`src/rtl/quad_pkg.sv`:
```
// -----------------------------------------------------------------------------
// quad_pkg
// Shared types and helpers for the quadrature decoder.
//   phase_e      : 2-bit phase {a,b}, named in Gray order of an up rotation
//   step_e       : classification of a phase change
//   DIR_UP/DIR_DN: values driven on the decoder's down output
//   phase_step() : maps (previous phase, new phase) to a step kind
// -----------------------------------------------------------------------------
package quad_pkg;

  typedef enum logic [1:0] {
    PH00 = 2'b00,
    PH01 = 2'b01,
    PH11 = 2'b11,
    PH10 = 2'b10
  } phase_e;

  typedef enum logic [1:0] {
    STEP_NONE = 2'd0,
    STEP_UP   = 2'd1,
    STEP_DN   = 2'd2,
    STEP_ILL  = 2'd3
  } step_e;

  localparam logic DIR_UP = 1'b0;
  localparam logic DIR_DN = 1'b1;

  // Up rotation is 00 -> 01 -> 11 -> 10 -> 00. Any change of both bits at
  // once cannot be attributed to a direction and is reported as illegal.
  function automatic step_e phase_step(input phase_e prev, input phase_e curr);
    logic [1:0] prev_bits;
    logic [1:0] curr_bits;
    phase_e     fwd;
    prev_bits = prev;
    curr_bits = curr;
    case (prev)
      PH00:    fwd = PH01;
      PH01:    fwd = PH11;
      PH11:    fwd = PH10;
      default: fwd = PH00;
    endcase
    if (curr_bits == prev_bits) begin
      return STEP_NONE;
    end
    if ((curr_bits ^ prev_bits) == 2'b11) begin
      return STEP_ILL;
    end
    if (curr == fwd) begin
      return STEP_UP;
    end
    return STEP_DN;
  endfunction

endpackage

```
`src/rtl/quad_filt.sv`:
```
// -----------------------------------------------------------------------------
// quad_filt
// One quadrature channel: multi-flop synchronizer followed by a debounce
// filter that accepts a new level only after it has been stable for FILT_LEN
// consecutive cycles.
// Ports:
//   clk, rst : clock, asynchronous active-high reset
//   i_raw    : raw channel input, asynchronous to clk
//   i_load   : load the filtered value straight from the synchronizer
//   i_en     : filter enable; while low the stability counter is held clear
//   o_sync   : synchronized (unfiltered) level
//   o_filt   : filtered level
// -----------------------------------------------------------------------------
module quad_filt #(
  parameter int SYNC_STAGES = 2,
  parameter int FILT_LEN    = 4
) (
  input  logic clk,
  input  logic rst,
  input  logic i_raw,
  input  logic i_load,
  input  logic i_en,
  output logic o_sync,
  output logic o_filt
);

  localparam int CW = (FILT_LEN > 1) ? $clog2(FILT_LEN) : 1;

  logic [SYNC_STAGES-1:0] r_sync;
  logic [SYNC_STAGES-1:0] w_sync_d;
  logic [CW-1:0]          r_cnt;
  logic                   r_filt;
  logic                   w_sync;
  logic                   w_diff;

  genvar gi;
  generate
    for (gi = 0; gi < SYNC_STAGES; gi++) begin : g_sync
      if (gi == 0) begin : g_first
        assign w_sync_d[gi] = i_raw;
      end else begin : g_rest
        assign w_sync_d[gi] = r_sync[gi-1];
      end
    end
  endgenerate

  assign w_sync = r_sync[SYNC_STAGES-1];
  assign w_diff = w_sync ^ r_filt;

  always_ff @(posedge clk or posedge rst) begin
    if (rst) begin
      r_sync <= '0;
      r_filt <= 1'b0;
      r_cnt  <= '0;
    end else begin
      r_sync <= w_sync_d;
      if (i_load) begin
        r_filt <= w_sync;
        r_cnt  <= '0;
      end else if (i_en && w_diff) begin
        // The count reaching FILT_LEN-1 while still differing means this is
        // the FILT_LEN-th consecutive differing cycle.
        if (r_cnt == CW'(FILT_LEN - 1)) begin
          r_filt <= w_sync;
          r_cnt  <= '0;
        end else begin
          r_cnt <= r_cnt + CW'(1);
        end
      end else begin
        r_cnt <= '0;
      end
    end
  end

  assign o_sync = w_sync;
  assign o_filt = r_filt;

endmodule

```
`src/rtl/quad_decoder.sv`:
```
// -----------------------------------------------------------------------------
// quad_decoder
// Quadrature decoder: synchronizes and debounces channels A/B, tracks the
// phase {a,b} and emits one-cycle step pulses with a direction flag for a
// downstream up/down counter. Illegal (double-bit) phase jumps set a sticky
// error flag.
// Ports:
//   clk     : clock, rising edge
//   rst     : asynchronous active-high reset
//   qa, qb  : quadrature channels, asynchronous to clk
//   run     : gates en; steps seen while low are dropped
//   clr_err : synchronous clear of err (an illegal jump in the same cycle wins)
//   en      : one-cycle step pulse
//   down    : direction of the last valid step (1 = down)
//   err     : sticky illegal-transition flag
// -----------------------------------------------------------------------------
module quad_decoder
  import quad_pkg::*;
#(
  parameter int SYNC_STAGES = 2,
  parameter int FILT_LEN    = 4
) (
  input  logic clk,
  input  logic rst,
  input  logic qa,
  input  logic qb,
  input  logic run,
  input  logic clr_err,
  output logic en,
  output logic down,
  output logic err
);

  localparam int INIT_LEN = SYNC_STAGES + FILT_LEN;
  localparam int ICW      = $clog2(INIT_LEN);

  // Bit 1 carries channel A and bit 0 channel B so the pair reads as a phase.
  logic [1:0]     w_raw;
  logic [1:0]     w_sync;
  logic [1:0]     w_filt;
  logic           w_load;
  logic [ICW-1:0] r_init_cnt;
  logic           r_init_done;
  phase_e         w_phase;
  phase_e         r_phase_prev;
  step_e          w_step;
  logic           w_valid;
  logic           r_en;
  logic           r_down;
  logic           r_err;

  assign w_raw = {qa, qb};

  genvar gi;
  generate
    for (gi = 0; gi < 2; gi++) begin : g_chan
      quad_filt #(
        .SYNC_STAGES(SYNC_STAGES),
        .FILT_LEN   (FILT_LEN)
      ) u_filt (
        .clk   (clk),
        .rst   (rst),
        .i_raw (w_raw[gi]),
        .i_load(w_load),
        .i_en  (r_init_done),
        .o_sync(w_sync[gi]),
        .o_filt(w_filt[gi])
      );
    end
  endgenerate

  // The filtered pair is the phase register; r_phase_prev is its value one
  // cycle earlier, so a step is decoded in the cycle after the phase moves.
  assign w_phase = phase_e'(w_filt);
  assign w_step  = phase_step(r_phase_prev, w_phase);
  assign w_valid = (w_step == STEP_UP) || (w_step == STEP_DN);

  // Init window lets the synchronizers fill before the filters and phase
  // are seeded from the current input levels, so power-up levels never
  // look like a step.
  assign w_load = !r_init_done && (r_init_cnt == ICW'(INIT_LEN - 1));

  always_ff @(posedge clk or posedge rst) begin
    if (rst) begin
      r_init_cnt  <= '0;
      r_init_done <= 1'b0;
    end else if (!r_init_done) begin
      if (w_load) begin
        r_init_done <= 1'b1;
      end else begin
        r_init_cnt <= r_init_cnt + ICW'(1);
      end
    end
  end

  always_ff @(posedge clk or posedge rst) begin
    if (rst) begin
      r_phase_prev <= PH00;
    end else if (w_load) begin
      r_phase_prev <= phase_e'(w_sync);
    end else if (r_init_done) begin
      r_phase_prev <= w_phase;
    end
  end

  always_ff @(posedge clk or posedge rst) begin
    if (rst) begin
      r_en   <= 1'b0;
      r_down <= 1'b0;
      r_err  <= 1'b0;
    end else if (r_init_done) begin
      // The !r_en term guarantees a gap between pulses even if the two
      // channels are accepted on adjacent cycles.
      r_en <= w_valid && run && !r_en;
      if (w_valid) begin
        r_down <= (w_step == STEP_DN) ? DIR_DN : DIR_UP;
      end
      if (w_step == STEP_ILL) begin
        r_err <= 1'b1;
      end else if (clr_err) begin
        r_err <= 1'b0;
      end
    end else begin
      r_en <= 1'b0;
    end
  end

  assign en   = r_en;
  assign down = r_down;
  assign err  = r_err;

endmodule

```
`config.mk`:
```
export PLATFORM = ihp-sg13g2
export DESIGN_NAME = quad_decoder
export DESIGN_NICKNAME = d
export VERILOG_FILES = /design/src/rtl/quad_pkg.sv /design/src/rtl/quad_filt.sv /design/src/rtl/quad_decoder.sv
export SDC_FILE = /design/constraint.sdc
export NUM_CORES = 1
export LEC_CHECK = 0
export BUFFER_PORTS_ARGS = -buffer_cell sg13g2_buf_4
export CAP_MARGIN = 10
export CELL_PAD_IN_SITES_DETAIL_PLACEMENT = 0
export CELL_PAD_IN_SITES_GLOBAL_PLACEMENT = 2
export CORE_MARGIN = 22
export CORE_UTILIZATION = 36
export CTS_CLUSTER_DIAMETER = 80
export DETAILED_ROUTE_END_ITERATION = 12
export GPL_ROUTABILITY_DRIVEN = 0
export GPL_TIMING_DRIVEN = 1
export PLACE_DENSITY = 0.82
export RECOVER_POWER = 25
export SLEW_MARGIN = 25
export SYNTH_ARGS = -nofsm -noshare
export SYNTH_HDL_FRONTEND = slang
export SYNTH_HIERARCHICAL = 1
export SYNTH_SLANG_ARGS = --single-unit
```
`constraint.sdc`:
```
create_clock -name clk -period 0.86 [get_ports clk]
set_input_delay 0.172 -clock clk [delete_from_list [all_inputs] [get_ports clk]]
set_output_delay 0.172 -clock clk [all_outputs]
set_load 0.005 [all_outputs]
```
==> results.json <==
{
  "status": "finished clean",
  "cts_sinks": 19,
  "grt_max_degree": 9,
  "core_region_area_um2": 3830,
  "cts_root_buf": "buf_2",
  "swShare_pct": 21.2,
  "crit_arrival_ps": 900,
  "start_util_pct": 38.2,
  "worst_setup_path_start_kind": "register",
  "path_clk_slew_ps": 60,
  "drv_cap": 0,
  "cts_hold_buf": 0,
  "hold_viol_final": 0,
  "antenna_found_initial": 0,
  "syn-num-nets": 71,
  "p_clk_share_pct": 12.3,
  "drive_gt1_share_pct": 21.2,
  "finClkSkew_ps": 5.78,
  "power_density_nw_per_um2": 1490,
  "die_area_um2": 11600,
  "ys_ff_latch": 19,
  "wl_per_cell_um": 22.8,
  "required_ps": 940,
  "p_comb_share_pct": 21.2,
  "grt_usage_pct": 2.79,
  "diodes": 0,
  "synth.top_cell.area_share_pct": 63.6,
  "final_nets": 92,
  "min_period_over_period_pct": 95.1,
  "first_pass_iters": 3,
  "clockBufferDepth": 2,
  "port_buffers": 8,
  "n_tap_cell": 0,
  "drv_fanout": 0,
  "netlist_area_um2": 1460,
  "std_cell_rows": 16,
  "insertion_delay_ps": 190,
  "fillCellCount": 233,
  "fmax_mhz": 1220,
  "areaGrowthSynthToFinish_pct": 14.6,
  "ys_types": 16,
  "finalMaxSlewViolations": 0,
  "maxSlewHeadroom_pct": 93.5,
  "rsz0062_at_grt": "false",
  "hold_path.class": "in -> reg",
  "worstMarginPinSlew_ps": 163,
  "die_y_um": 108,
  "syn_area_per_cell_um2": 22.5,
  "power.switching_uw": 529,
  "grt_overflow_total": 0,
  "power_mw": 2.49,
  "ys_seq_area_share_pct": 63.6,
  "metal3_length_um": 936,
  "route.metal4.wl_um": 0,
  "critPathMaxFanout": 4,
  "final_common_cell": "dfrbpq_1",
  "yosysWarnings": 5,
  "die_w_um": 108,
  "drcViolationCount": 0,
  "cts_max_level": 2,
  "grt_pass1_vias": 538,
  "setup-tns-final_ps": 0,
  "drt-initial-drc-count": 22,
  "p_leak_nw": 143,
  "final_cell_mix": "16 x dfrbpq_1, 6 x xnor2_1, 6 x buf_2, 6 x buf_1",
  "cts_tree": "built",
  "p_int_mw": 1.96,
  "pwr-share-seq_pct": 66.6,
  "ir_drop_mv": 4.27,
  "end_kind": "register",
  "grt_pass1_wl_um": 3180,
  "yosysTopAreaCell": "dfrbpq_1",
  "syn_inst": 65,
  "vias_per_cell": 5.71,
  "ant_nets": 0,
  "ioPinCount": 9,
  "vias": 485,
  "numCtsBuffers": 5,
  "setup_viol": 0,
  "worst-setup-path-type": "reg -> reg",
  "synth.area.top_cells": "dfrbpq_1 64%, mux2_1 6.2%, xnor2_1 6.0%, mux2_2 4.1%, xor2_1 4.0%",
  "timing.final.crit_period_ps": 818,
  "wl_metal2_um": 1000,
  "drt_wl_total_um": 1940
}
==> cell type report <==
| class | instances | area [um2] | share of cell area (%) |
|---|---|---|---|
| Multi-Input combinational cell | 42 | 513 | 30.6 |
| Clock inverter | 1 | 5.44 | 0.325 |
| Sequential cell | 19 | 936 | 55.8 |
| Clock buffer | 5 | 45.4 | 2.71 |
| Inverter | 4 | 21.8 | 1.30 |
| Timing Repair Buffer | 14 | 154 | 9.20 |
==> stage by stage <==
stage / cell area [um2] / cells / util [%] / worst slack, ps / hold slack [ps]
detailed placement: 1620 / 78 / 42.3 / 46.8 / 184
global placement: 1620 / 78 / 42.3 / 68.9 / 184
CTS: 1670 / 84 / 43.6 / 23.1 / 67.9
floorplan: 1470 / 65 / - / 15.6 / 184
finish: 1680 / 85 / 43.8 / 41.9 / 139
global route: 1680 / 85 / 43.8 / 10.4 / 136
==> cells by family after synthesis <==
group | share of synthesized area, %
multiplexers | 10.3
XOR/XNOR | 9.93
AO/OA/AOI/OAI | 2.73
flip-flops | 63.6
buffers and inverters | 1.49
AND/OR/NAND/NOR | 11.9
==> power groups by stage <==
stage | logic [mW] | clock network (mW) | registers [mW]
3_5_place_dp | 0.525 | 0 | 1.68
6_report | 0.528 | 0.306 | 1.66
4_1_cts | 0.534 | 0.311 | 1.66
2_1_floorplan | 0.392 | 0 | 1.64
3_3_place_gp | 0.519 | 0 | 1.66
5_1_grt | 0.599 | 0.340 | 1.68
==> cells in the mapped netlist, drive strengths merged <==
cell and number:
a21o 1, a21oi 2, dfrbpq 19, inv 4, mux2 8, nand2 4
nand2b 2, nand3 2, nand3b 3, nor2 6, nor2b 1, nor3 2
o21ai 1, xnor2 6, xor2 4
==> flip-flops by register name, indices dropped and copies added, names as in the netlist, 2 cells and up <==
name                  count
g_chan.u_filt/o_filt      2
r_init_cnt                3
r_phase_prev              2
g_chan.u_filt/r_cnt       4
g_chan.u_filt/r_sync      4
==> routing by layer <==
layer   track usage, %  vias to the layer above  part of all wire [%]
Metal5               0                        -                     0
Metal4               0                        0                     0
Metal3            4.63                        0                    48
Metal2            6.79                      215                    52
Metal1               -                      270                     -
==> critical path, cell delays in order (launching register included) <==
cell	delay (ps)
dfrbpq_1	190
nand3b_1	140
nor2_2	110
nand2b_1	100
mux2_2	180
==> final timing paths <==
path	cells past startpoint	slack [ps]	endpoint	start
hold reg to reg	0	190	g_chan[1].u_filt/r_sync[1]	g_chan[1].u_filt/r_sync[0]
min in group asynchronous	2	210	r_init_cnt[0]	rst
setup / recovery	4	40	g_chan[1].u_filt/o_filt	r_init_cnt[1]
hold / removal	3	140	en	run
setup reg to reg	4	40	g_chan[1].u_filt/o_filt	r_init_cnt[1]
max in group asynchronous	3	450	err	rst
==> repair_timing <==
action	in CTS	in global routing
setup buffers	0	1
endpoints found under the hold margin	0	0
gates resized for setup	0	3
endpoints found under the setup margin	0	6
Note: power is estimated with default switching activity, not from simulation.
